<file path="config.mk">
export PLATFORM = ihp-sg13g2
export DESIGN_NAME = lenet_result_argmax
export DESIGN_NICKNAME = d
export VERILOG_FILES = /design/src/rtl/lenet_pkg.sv /design/src/rtl/score_capture_regfile.sv /design/src/rtl/lenet_result_argmax.sv
export SDC_FILE = /design/constraint.sdc
export NUM_CORES = 1
export LEC_CHECK = 0
export BUFFER_PORTS_ARGS = -buffer_cell sg13g2_buf_2
export CAP_MARGIN = 20
export CORE_MARGIN = 20
export CORE_UTILIZATION = 35
export CTS_CLUSTER_SIZE = 8
export DETAILED_ROUTE_END_ITERATION = 10
export SLEW_MARGIN = 10
export SYNTH_ARGS = -nofsm -noshare
export SYNTH_HDL_FRONTEND = slang
export SYNTH_SLANG_ARGS = --single-unit
</file>
<file path="constraint.sdc">
create_clock -name clk -period 2.5 [get_ports clk]
set_input_delay 0.5 -clock clk [delete_from_list [all_inputs] [get_ports clk]]
set_output_delay 0.5 -clock clk [all_outputs]
set_load 0.01 [all_outputs]
</file>
<file path="src/rtl/lenet_pkg.sv">
// Shared constants and state encoding for the LeNet result-argmax stage.
package lenet_pkg;
    localparam int         NUM_CLASS   = 10;
    localparam int         SCORE_WIDTH = 8;
    localparam logic [3:0] CLASS_ERR   = 4'hF;

    typedef enum logic [1:0] {CAPTURE, SCAN, HOLD} state_e;
endpackage

</file>
<file path="src/rtl/score_capture_regfile.sv">
// Snooped FC2 score registers with a written-mask and an indexed read port for the scan.
module score_capture_regfile
    import lenet_pkg::*;
#(
    parameter int NUM_CLASS   = lenet_pkg::NUM_CLASS,
    parameter int SCORE_WIDTH = lenet_pkg::SCORE_WIDTH,
    parameter int WADDR_WIDTH = 2
) (
    input  logic                          clk,
    input  logic                          srstn,
    input  logic                          wr_en,
    input  logic [3:0]                    bytemask,
    input  logic [WADDR_WIDTH-1:0]        waddr,
    input  logic [SCORE_WIDTH-1:0]        wdata,
    input  logic                          clr_mask,
    input  logic [3:0]                    rd_idx,
    output logic signed [SCORE_WIDTH-1:0] rd_score,
    output logic                          mask_full
);
    logic [NUM_CLASS-1:0][SCORE_WIDTH-1:0] score_q, score_d;
    logic [NUM_CLASS-1:0]                  mask_q, mask_d;

    // Each index owns a fixed (address, lane) pair; indices past NUM_CLASS simply have no register.
    for (genvar i = 0; i < NUM_CLASS; i++) begin : g_idx
        localparam int                     LANE = i % 4;
        localparam logic [WADDR_WIDTH-1:0] ADDR = WADDR_WIDTH'(i / 4);
        logic hit;
        assign hit       = wr_en && !bytemask[LANE] && (waddr == ADDR);
        assign score_d[i] = hit ? wdata : score_q[i];
        assign mask_d[i]  = hit | (mask_q[i] & ~clr_mask);
    end

    always_ff @(posedge clk or negedge srstn) begin
        if (!srstn) begin
            score_q <= '0;
            mask_q  <= '0;
        end else begin
            score_q <= score_d;
            mask_q  <= mask_d;
        end
    end

    assign rd_score  = (rd_idx < 4'(NUM_CLASS)) ? score_q[rd_idx] : '0;
    assign mask_full = &mask_q;
endmodule

</file>
<file path="src/rtl/lenet_result_argmax.sv">
// Captures FC2 class scores off the SRAM_f write port and reports the argmax on a valid/ready port.
module lenet_result_argmax
    import lenet_pkg::*;
#(
    parameter int NUM_CLASS   = lenet_pkg::NUM_CLASS,
    parameter int SCORE_WIDTH = lenet_pkg::SCORE_WIDTH,
    parameter int WADDR_WIDTH = 2
) (
    input  logic                          clk,
    input  logic                          srstn,
    input  logic                          sram_write_enable_f,
    input  logic [3:0]                    sram_bytemask_f,
    input  logic [WADDR_WIDTH-1:0]        sram_waddr_f,
    input  logic [SCORE_WIDTH-1:0]        sram_wdata_f,
    input  logic                          fc2_done,
    output logic                          result_valid,
    input  logic                          result_ready,
    output logic [3:0]                    result_class,
    output logic signed [SCORE_WIDTH-1:0] result_score,
    output logic                          result_error,
    output logic                          busy,
    output logic                          overrun
);
    localparam logic [3:0] LAST_IDX = 4'(NUM_CLASS - 1);

    state_e                        state_q, state_d;
    logic                          fc2_q;
    logic [3:0]                    idx_q, idx_d;
    logic signed [SCORE_WIDTH-1:0] best_q, best_d;
    logic [3:0]                    best_idx_q, best_idx_d;
    logic                          valid_q, valid_d;
    logic [3:0]                    class_q, class_d;
    logic signed [SCORE_WIDTH-1:0] score_q, score_d;
    logic                          error_q, error_d;
    logic                          busy_q, busy_d;
    logic                          overrun_q, overrun_d;

    logic                          wr_req, cap_wr, fc2_rise, clr_mask, mask_full;
    logic signed [SCORE_WIDTH-1:0] rd_score;

    assign wr_req   = !sram_write_enable_f && (sram_bytemask_f != 4'hF);
    assign cap_wr   = wr_req && (state_q == CAPTURE);
    assign fc2_rise = fc2_done && !fc2_q;

    score_capture_regfile #(
        .NUM_CLASS  (NUM_CLASS),
        .SCORE_WIDTH(SCORE_WIDTH),
        .WADDR_WIDTH(WADDR_WIDTH)
    ) u_regfile (
        .clk      (clk),
        .srstn    (srstn),
        .wr_en    (cap_wr),
        .bytemask (sram_bytemask_f),
        .waddr    (sram_waddr_f),
        .wdata    (sram_wdata_f),
        .clr_mask (clr_mask),
        .rd_idx   (idx_q),
        .rd_score (rd_score),
        .mask_full(mask_full)
    );

    always_comb begin
        state_d    = state_q;
        idx_d      = idx_q;
        best_d     = best_q;
        best_idx_d = best_idx_q;
        valid_d    = valid_q;
        class_d    = class_q;
        score_d    = score_q;
        error_d    = error_q;
        clr_mask   = 1'b0;
        overrun_d  = overrun_q | (wr_req && (state_q != CAPTURE));
        case (state_q)
            CAPTURE: begin
                if (fc2_rise) begin
                    state_d = SCAN;
                    idx_d   = '0;
                end
            end
            SCAN: begin
                // Strict compare keeps the lowest index on ties.
                if ((idx_q == '0) || (rd_score > best_q)) begin
                    best_d     = rd_score;
                    best_idx_d = idx_q;
                end
                idx_d = idx_q + 4'd1;
                if (idx_q == LAST_IDX) begin
                    state_d = HOLD;
                    valid_d = 1'b1;
                    if (mask_full) begin
                        class_d = best_idx_d;
                        score_d = best_d;
                        error_d = 1'b0;
                    end else begin
                        class_d = CLASS_ERR;
                        score_d = '0;
                        error_d = 1'b1;
                    end
                end
            end
            HOLD: begin
                if (result_ready) begin
                    state_d  = CAPTURE;
                    valid_d  = 1'b0;
                    clr_mask = 1'b1;
                end
            end
            default: state_d = CAPTURE;
        endcase
        busy_d = (state_d != CAPTURE);
    end

    always_ff @(posedge clk or negedge srstn) begin
        if (!srstn) begin
            state_q    <= CAPTURE;
            fc2_q      <= 1'b0;
            idx_q      <= '0;
            best_q     <= '0;
            best_idx_q <= '0;
            valid_q    <= 1'b0;
            class_q    <= '0;
            score_q    <= '0;
            error_q    <= 1'b0;
            busy_q     <= 1'b0;
            overrun_q  <= 1'b0;
        end else begin
            state_q    <= state_d;
            fc2_q      <= fc2_done;
            idx_q      <= idx_d;
            best_q     <= best_d;
            best_idx_q <= best_idx_d;
            valid_q    <= valid_d;
            class_q    <= class_d;
            score_q    <= score_d;
            error_q    <= error_d;
            busy_q     <= busy_d;
            overrun_q  <= overrun_d;
        end
    end

    assign result_valid = valid_q;
    assign result_class = class_q;
    assign result_score = score_q;
    assign result_error = error_q;
    assign busy         = busy_q;
    assign overrun      = overrun_q;
endmodule

</file>
### Word level (Yosys, flattened, before mapping)

Cells that the tools add are included.

* logic and storage cells: 112
* output and inout port bits: 16
* bits in registers: 125
* bits of input ports: 19

* reduce and logical (&&, ||, !) cells: 36
* $add $sub $neg: 1
* muxes and demuxes: 19
* eq/ne operators: 9
* $lt $le $gt $ge: 3
* bitwise gates (word level): 22

Operators with widths (number)
* 8-bit binary-select mux with 4-bit select: 1
* 8-bit two-way mux: 4
* 1-bit logical AND: 18
* 4-bit two-way mux: 3
* 1-bit OR: 11
* 1-bit bitwise AND: 10
* 10-bit AND reduction: 1
* 8-bit greater-than comparator: 1
* 4-bit case mux with 2 select lines: 1
* 2-bit nonzero test: 4
* 1-bit zero test: 6
* 2-bit two-way mux: 3
* 2-bit inequality test, second input constant: 3
* 2-bit case mux with 3 select lines: 1
* 4-bit by 5-bit less-than comparator with 1-bit output, second input constant: 1
* 1-bit two-way mux: 5
* 4-bit by 1-bit adder with 4-bit output, second input constant: 1
* 2-bit by 1-bit equality test with 1-bit output, second input constant: 2
* 2-bit equality test, second input constant: 2
* 4-bit equality test, second input constant: 1
* 2-bit zero test: 2
* 4-bit zero test: 1
* 4-bit less-than comparator, second input constant: 1
* 4-bit inequality test, second input constant: 1
* 5 further kinds: 6

### Longest topological paths before layout

Gate-level depths: netlist (run 1).

* depth after elaboration: 7
* gate-level depth with buffers: 15
* mapped depth without buffers: 10

### Modules after synthesis

A second synthesis (run 1) with hierarchy kept.

* cells, all modules: 484
* area total of the unflattened synthesis: 10835.5 um^2

By module, submodules not included
* score_capture_regfile: area an instance 7662.2 um^2, seq. area each 4409.0 um^2, cells each 304, instances 1
* lenet_result_argmax: area an instance 3173.3 um^2, seq. area each 1714.6 um^2, cells each 180, instances 1

### Worst setup path before layout (run 1)

OpenSTA, ideal clock, no wires.

* path kind: reg2reg
* start: reg idx_q[1]
* end: reg best_q[6]
* period minus slack after synthesis: 1.943 ns
* stages on the path, launching flop included: 14
* library setup time: 0.118 ns
* slack: 0.557 ns
* path buffers: 3
* required time: 2.382 ns
* arrival: 1.825 ns
* cell sequence: dfrbpq_1 -> buf_16 -> buf_16 -> mux2_1 -> mux4_1 -> a22oi_1 -> nand4_1 -> a221oi_1 -> a21o_2 -> nand2_1 -> a221oi_1 -> buf_4 -> a21oi_2 -> mux2_1

* longest elaborated chain between the ends: 6
* elaborated cells between the ends (all ways): 8
* classes of those cells: 2 x order compare; 4 x mux; 2 x reduce/logical

Ends and longest elaborated chain
* start, declared: RTL line lenet_result_argmax.sv:28 `logic [3:0] idx_q, idx_d;`
* start signal, assigned: RTL line lenet_result_argmax.sv:129 `idx_q <= idx_d;`
* 8-bit binary-select mux with 4-bit select: RTL line score_capture_regfile.sv:43 `assign rd_score = (rd_idx < 4'(NUM_CLASS)) ? score_q[rd_idx] : '0;`
* 8-bit two-way mux (not written as such): RTL line score_capture_regfile.sv:43
* 8-bit two-way mux: RTL line score_capture_regfile.sv:43
* 8-bit greater-than comparator: RTL line lenet_result_argmax.sv:82 `if ((idx_q == '0) || (rd_score > best_q)) begin`
* 1-bit logical OR: RTL line lenet_result_argmax.sv:82
* 8-bit two-way mux *: RTL line lenet_result_argmax.sv:82
* end signal, assigned: RTL line lenet_result_argmax.sv:130 `best_q <= best_d;`
* end, declared: RTL line lenet_result_argmax.sv:29 `logic signed [SCORE_WIDTH-1:0] best_q, best_d;`

Mark *: on every way between the ends. The rest lies on a longest branch, timed or not. The select of a mux whose other input is x is not followed.
A chain may end at the register's enable or synchronous reset.

### Worst setup path in the final report (run 1)

* start: reg idx_q[1]
* end: reg best_q[1]

Same word-level chain as after synthesis.

==> metrics.md, run 1 <==
| Metric | Value |
|---|---|
| Run status | `finished with violations` |
| Failing checks | `fanout limit` |
| Hold buffers post-CTS | `0` |
| Hpwl dp | `14700 um` |
| Metal4 Wirelength | `635 um` |
| Crit path kind | `reg -> reg` |
| Peak Freq | `423 MHz` |
| Skew-Pair Late Insertion Delay | `0.37 ns` |
| Crit end category | `register` |
| Pin count of the biggest net entering global routing | `17` |
| Fraction of layout instances using a drive strength above 1 | `15.6%` |
| Mapped Area | `0.0111 mm^2` |
| Area growth from synthesis to layout | `16.9%` |
| FF-to-FF path depth | `13` |
| R2R Setup Slk | `0.13 ns` |
| Cells after Synth | `approximately 520` |
| Most numerous cell on the critical path | `a221oi_1` |
| Storage cell area | `0.00612 mm^2` |
| Fin. Hold Viols | `0` |
| DRT Metal2 WL | `approximately 11000 um` |
| Worst hold start | `fc2_done` |
| Critical Path, Cell by Cell | `buf_4 -> buf_2 -> mux2_1 -> nor2_1 -> nor4_1 -> or2_1 -> a221oi_1 -> a21o_2 -> a221oi_1 -> a221oi_1 -> buf_1 -> a21oi_2 -> mux2_1` |
| Clk pin slew, worst setup/hold paths | `0.02 ns` |
| Post-route setup TNS | `0 ns` |
| Root Driver | `buf_8` |
| Sequential share of the synthesized area | `55.0%` |
| Final min period | `roughly 2.4 ns` |
| Clock share of power | `between 20% and 30%` |
| Hold path depth | `1` |
| Post-DRT Antenna Nets | `0` |
| Arrival time at the worst endpoint | `2.61 ns` |
| Chip Width | `218 um` |
| CTS H-tree depth | `5` |
| First-pass GRT wire length | `31700 um` |
| I/O pin count | `35` |
| CP Max Fanout | `8` |
| Max-fanout violation count | `1` |
| Max IR drop VDD | `9950 uV` |
| DRT Pass-1 Iters | `4` |
| RSZ-0062 raised after global routing | `false` |
| DR WL Metal3 | `between 8000 and 9000 um` |
| Mapped Nets | `about 540` |
| TAP cells | `0` |
| Crit path launch type | `register` |
| Overall routing resource usage | `5.80%` |
| Worst path required time | `2.74 ns` |
| CTS tree | `done` |
| Drt via density | `between 6 and 7` |
| R2R Path End | `best_q[1]` |
| Crit path max-delay cell type | `nor4_1` |
| Power Dens Cells | `about 730 mW/mm^2` |
| Max_slew headroom | `84.5%` |
| WHS Endpoint | `fc2_q` |
| Count of max-cap constraint violations | `0` |
| Critical path's top delay family | `compound AO/OA/AOI/OAI gates` |
| Setup WS post-layout | `0.134 ns` |
| DR vias | `4276` |
| Sequential group share of total power | `between 40% and 50%` |
| Most frequent cells in the layout | `dfrbpq_1 (125), mux2_1 (114), buf_1 (60)` |
| Antenna violations before repair | `0` |
| Leak pwr | `1220 nW` |
| Netlist cell types | `36` |
| Antenna diodes | `0` |
| Wire per inst | `32.0 um` |
| Drt initial violations | `219` |
| Sw Ratio | `24.1%` |
| Setup violators final | `0` |
| Residual DRC | `0` |
| WP buf/inv | `3` |
| Min-delay worst type | `in -> reg` |
| GR Overflow Total | `0` |
| Comb pwr share | `27.8%` |
| Worst slew pin tran | `roughly 0.39 ns` |
| P_int | `0.00717 W` |
| Total CTS buffers | `slightly below 50` |
| Commonest non-fill, non-tap cell in the layout | `dfrbpq_1` |
| Syn_area_per_cell | `between 20 and 25 um^2` |
| Reg2reg start | `idx_q[1]` |
| Crit-path max cell delay | `0.30 ns` |
| Core area | `0.0310 mm^2` |
| Psw | `0.00227 W` |
| Fillers | `1821` |
| Vias in the first global route | `4544` |
| Register bit count reported by yosys | `about 130` |
| Slew Limit Fails | `0` |
| Final net count | `approximately 650` |
| Syn. warnings | `1` |
| Gpl congestion | `0.475` |
| Port Buffers | `34` |
| Sum of routed wire length over all layers | `20400 um` |
| CTS Buffer Depth | `3` |
| Initial core utilization | `36.0%` |
| Site row count | `46` |
| Count of clock tree sinks | `125` |
| Area taken by multi-input logic gates | `0.00442 mm^2` |
| Skew final | `about 0.0053 ns` |
| Die area | `0.0477 mm^2` |
| Placement Setup Slack | `0.161 ns` |
| Die height | `approximately 220 um` |
| Fin crit share | `between 90% and 100%` |
==> metal layers <==
layer	track usage (%)	share of wire, %
Metal2	14.4	53
Metal3	9.23	44
Metal4	0.0923	3.1
Metal5	0	0
==> synthesized netlist by cell type <==
| cell type | n | share of area (%) |
|---|---|---|
| o21ai_1 | 15 | 1.2 |
| xnor2_1 | 4 | 0.52 |
| or3_1 | 2 | 0.23 |
| nor3_2 | 1 | 0.15 |
| or2_1 | 4 | 0.33 |
| a21o_1 | 11 | 1.3 |
| nand3b_1 | 10 | 1.1 |
| buf_8 | 6 | 1.3 |
| buf_1 | 27 | 1.8 |
| and3_1 | 2 | 0.23 |
| a221oi_1 | 5 | 0.65 |
| nor2_1 | 22 | 1.4 |
| inv_1 | 19 | 0.93 |
| nand2_1 | 56 | 3.6 |
| nand4_1 | 12 | 1.2 |
| a22oi_1 | 7 | 0.68 |
| mux2_1 | 114 | 19 |
| nor2b_1 | 6 | 0.49 |
| nor3_1 | 12 | 0.98 |
| a21oi_1 | 9 | 0.73 |
| inv_2 | 1 | 0.065 |
| buf_16 | 2 | 0.81 |
| a21oi_2 | 1 | 0.13 |
| dfrbpq_1 | 125 | 55 |
| a21o_2 | 1 | 0.13 |
| and2_1 | 7 | 0.57 |
| nand2b_1 | 3 | 0.24 |
| buf_4 | 3 | 0.39 |
| nor2_2 | 1 | 0.098 |
| nand3_1 | 14 | 1.1 |
| or4_1 | 3 | 0.39 |
| nor4_1 | 4 | 0.39 |
| nand2_2 | 2 | 0.20 |
| buf_2 | 2 | 0.16 |
| mux4_1 | 8 | 2.7 |
| nor4_2 | 1 | 0.20 |
==> flip-flops by register name, indices dropped and copies added, names as in the netlist, 2 cells and up <==
signal / cells
state_q: 2
best_idx_q: 4
u_regfile.mask_q: 10
result_class: 4
u_regfile.score_q: 80
best_q: 8
result_score: 8
idx_q: 4
==> cell families after synthesis <==
logic type	after synthesis	synth area share (%)
simple gates	162	13.0
flops	125	55.0
mux	122	21.3
buf+inv	60	5.39
compound gates	49	4.80
xor+xnor	4	0.521
==> power groups by stage <==
stage          Combinational (W)  Clock, W  Sequential [W]
3_5_place_dp             0.00258         0         0.00418
4_1_cts                  0.00260   0.00268         0.00417
3_3_place_gp             0.00252         0         0.00415
6_report                 0.00263   0.00266         0.00416
5_1_grt                  0.00287   0.00278         0.00423
2_1_floorplan            0.00228         0         0.00406
==> metrics by stage <==
stage	instances	utilization (%)	area (um^2)	power (W)	hold WS, ns
6_report	636	42.1	13000	0.00944	0.235
5_1_grt	636	42.1	13000	0.00987	0.198
4_1_cts	635	42.0	13000	0.00945	0.210
3_5_place_dp	583	37.1	11500	0.00676	0.277
3_3_place_gp	583	37.1	11500	0.00668	0.272
2_1_floorplan	522	-	11100	0.00634	0.266
==> how the worst max path moves through the flow <==
stage / cells after the start / start / end / slack, ns
after floorplan: 13 / idx_q[1] / best_q[6] / 0.56
after global placement: 13 / idx_q[1] / result_score[5] / 0.22
after detailed placement: 13 / idx_q[1] / result_score[2] / 0.16
after CTS: 13 / idx_q[1] / result_score[2] / 0.15
after global routing: 13 / idx_q[1] / best_q[1] / 0.01
final: 13 / idx_q[1] / best_q[1] / 0.13
==> cell type report <==
cell class / count / share of cell area (%)
timing repair buffer: 102 / 6.53
sequential: 125 / 47.0
clock inverter: 3 / 0.125
inverter: 20 / 0.850
multi-input combinational: 337 / 33.9
clock buffer: 49 / 11.6
==> repair_timing <==
item | 4_1_cts | 5_1_grt
endpoints found under the setup margin | 0 | 5
resized for setup | 0 | 2
setup buffers | 0 | 1
(Power assumes the default switching activity.)
==> inputs of run 2 (changes only) <==
- PLACE_DENSITY: not set -> 0.6
==> metrics.md, run 2 (same netlist as run 1, synthesis figures left out) <==
| Metric | Value |
|---|---|
| Run status | `finished with violations` |
| Failing checks | `fanout limit` |
| Sw Ratio | `roughly 24%` |
| Reg2reg start | `idx_q[1]` |
| Overall routing resource usage | `under 10%` |
| Vias in the first global route | `4630` |
| Total CTS buffers | `49` |
| DRT Metal2 WL | `11000 um` |
| Max IR drop VDD | `11200 uV` |
| Pin count of the biggest net entering global routing | `17` |
| Die height | `218 um` |
| R2R Setup Slk | `between 0.15 and 0.2 ns` |
| Worst path required time | `2.76 ns` |
| Port Buffers | `34` |
| Final instance area | `0.0131 mm^2` |
| Total power | `0.00951 W` |
| Comb pwr share | `28.3%` |
| Skew-Pair Late Insertion Delay | `about 0.38 ns` |
| Power Dens Cells | `726 mW/mm^2` |
| Post-DRT Antenna Nets | `0` |
| Psw | `around 0.0023 W` |
| P_int | `0.00722 W` |
| Sequential group share of total power | `roughly 44%` |
| Crit path kind | `reg -> reg` |
| R2R Path End | `result_score[3]` |
| Peak Freq | `~430 MHz` |
| Site row count | `46` |
| Die area | `between 0.04 and 0.05 mm^2` |
| Skew final | `0.0268 ns` |
| Crit end category | `register` |
| DR WL Metal3 | `9150 um` |
| Max_slew headroom | `around three quarters` |
| Area after DPL | `0.0115 mm^2` |
| Final min period | `between 2 and 2.5 ns` |
| Worst slew pin tran | `just over 0.6 ns` |
| Fraction of layout instances using a drive strength above 1 | `15.9%` |
| Gpl congestion | `0.476` |
| Max-fanout violation count | `1` |
| DRT Pass-1 Iters | `4` |
| Hold buffers post-CTS | `0` |
| First-pass GRT wire length | `31900 um` |
| Post-route setup TNS | `0 ns` |
| Final net count | `about 660` |
| Fin. Hold Viols | `0` |
| Crit path launch type | `register` |
| TAP cells | `0` |
| Clock share of power | `approximately 28%` |
| Slew Limit Fails | `0` |
| Sum of routed wire length over all layers | `20400 um` |
| Count of clock tree sinks | `125` |
| Biggest register | `u_regfile.score_q` |
| Antenna diodes | `0` |
| GR Overflow Total | `0` |
| Commonest non-fill, non-tap cell in the layout | `dfrbpq_1` |
| FF-to-FF path depth | `13` |
| Min-delay worst type | `in -> reg` |
| Metal4 Wirelength | `238 um` |
| CTS H-tree depth | `5` |
| Residual DRC | `0` |
| Most frequent cells in the layout | `dfrbpq_1 (125), mux2_1 (114), buf_1 (65)` |
| Fin crit share | `between 90% and 100%` |
| DR vias | `4248` |
| Max FFs per register | `80` |
| Worst hold start | `fc2_done` |
| Antenna violations before repair | `0` |
| Root Driver | `buf_8` |
| Drt initial violations | `around 180` |
| Area growth from synthesis to layout | `17.5%` |
| Leak pwr | `between 1000 and 1500 nW` |
| Final core utilization | `a little over two fifths` |
| Minimum hold slack | `0.210 ns` |
| Setup violators final | `0` |
| CTS Buffer Depth | `3` |
| Hpwl dp | `15000 um` |
| Wire per inst | `around 32 um` |
| I/O pin count | `35` |
| WHS Endpoint | `fc2_q` |
| Highest metal used | `Metal4` |
| Count of max-cap constraint violations | `0` |
| Largest regs | `u_regfile.score_q x80, u_regfile.mask_q x10` |
| Arrival time at the worst endpoint | `2.60 ns` |
| Chip Width | `~220 um` |
| Drt via density | `between 6 and 7` |
| CP Max Fanout | `8` |
| Clk pin slew, worst setup/hold paths | `0.02 ns` |
| CTS tree | `done` |
| Initial core utilization | `36.0%` |
| Hold path depth | `1` |
| Core area | `0.0310 mm^2` |
[run 2: repair_timing]
action / CTS / global route
setup buffers: 0 / 5
endpoints found under the hold margin: 0 / 0
resized for setup: 0 / 2
endpoints found under the setup margin: 0 / 12
[run 2: metrics by stage]
step / instances / worst slack (ns)
after floorplan: 522 / 0.557
after global placement: 586 / 0.222
after detailed placement: 586 / 0.0932
after CTS: 638 / 0.0865
after global routing: 643 / -0.0173
final: 643 / 0.161
[run 2: worst max-delay path by stage]
stage                       to  cells past startpoint  startpoint
3_3_place_gp   result_score[2]                     13    idx_q[1]
5_1_grt        result_score[4]                     14    idx_q[0]
3_5_place_dp   result_score[2]                     13    idx_q[1]
6_report       result_score[3]                     13    idx_q[1]
2_1_floorplan        best_q[6]                     13    idx_q[1]
4_1_cts        result_score[2]                     13    idx_q[1]
[run 2: metal layers]
metal	up-vias	GRT usage, %
Metal5	-	0
Metal4	0	0.111
Metal3	47	9.44
Metal2	2015	14.3
Metal1	2186	-
[run 2: critical path, stage by stage, from the launching register on]
cell      delay [ns]
dfrbpq_1        0.24
buf_2           0.21
mux2_1          0.21
mux4_1          0.22
a22oi_1         0.17
nand4_1         0.15
a221oi_1        0.16
a21o_2          0.11
nand2_1         0.06
a221oi_1        0.23
buf_2           0.17
buf_2           0.12
nand4_1         0.13
nand3_1         0.06
[run 2: layout make-up]
class / instances / area (um^2)
Multi-Input combinational cell: 337 / 4420
Clock inverter: 3 / 16.3
Fill cell: 1793 / 17900
Inverter: 20 / 111
Clock buffer: 49 / 1500
Timing Repair Buffer: 109 / 911
Sequential cell: 125 / 6120
[run 2: power by group through the flow]
stage / combinational, W / sequential (W) / clock (W)
after floorplan: 0.00228 / 0.00406 / 0
after global placement: 0.00254 / 0.00417 / 0
after detailed placement: 0.00259 / 0.00418 / 0
after global routing: 0.00294 / 0.00423 / 0.00278
after CTS: 0.00262 / 0.00417 / 0.00267
final: 0.00269 / 0.00416 / 0.00265
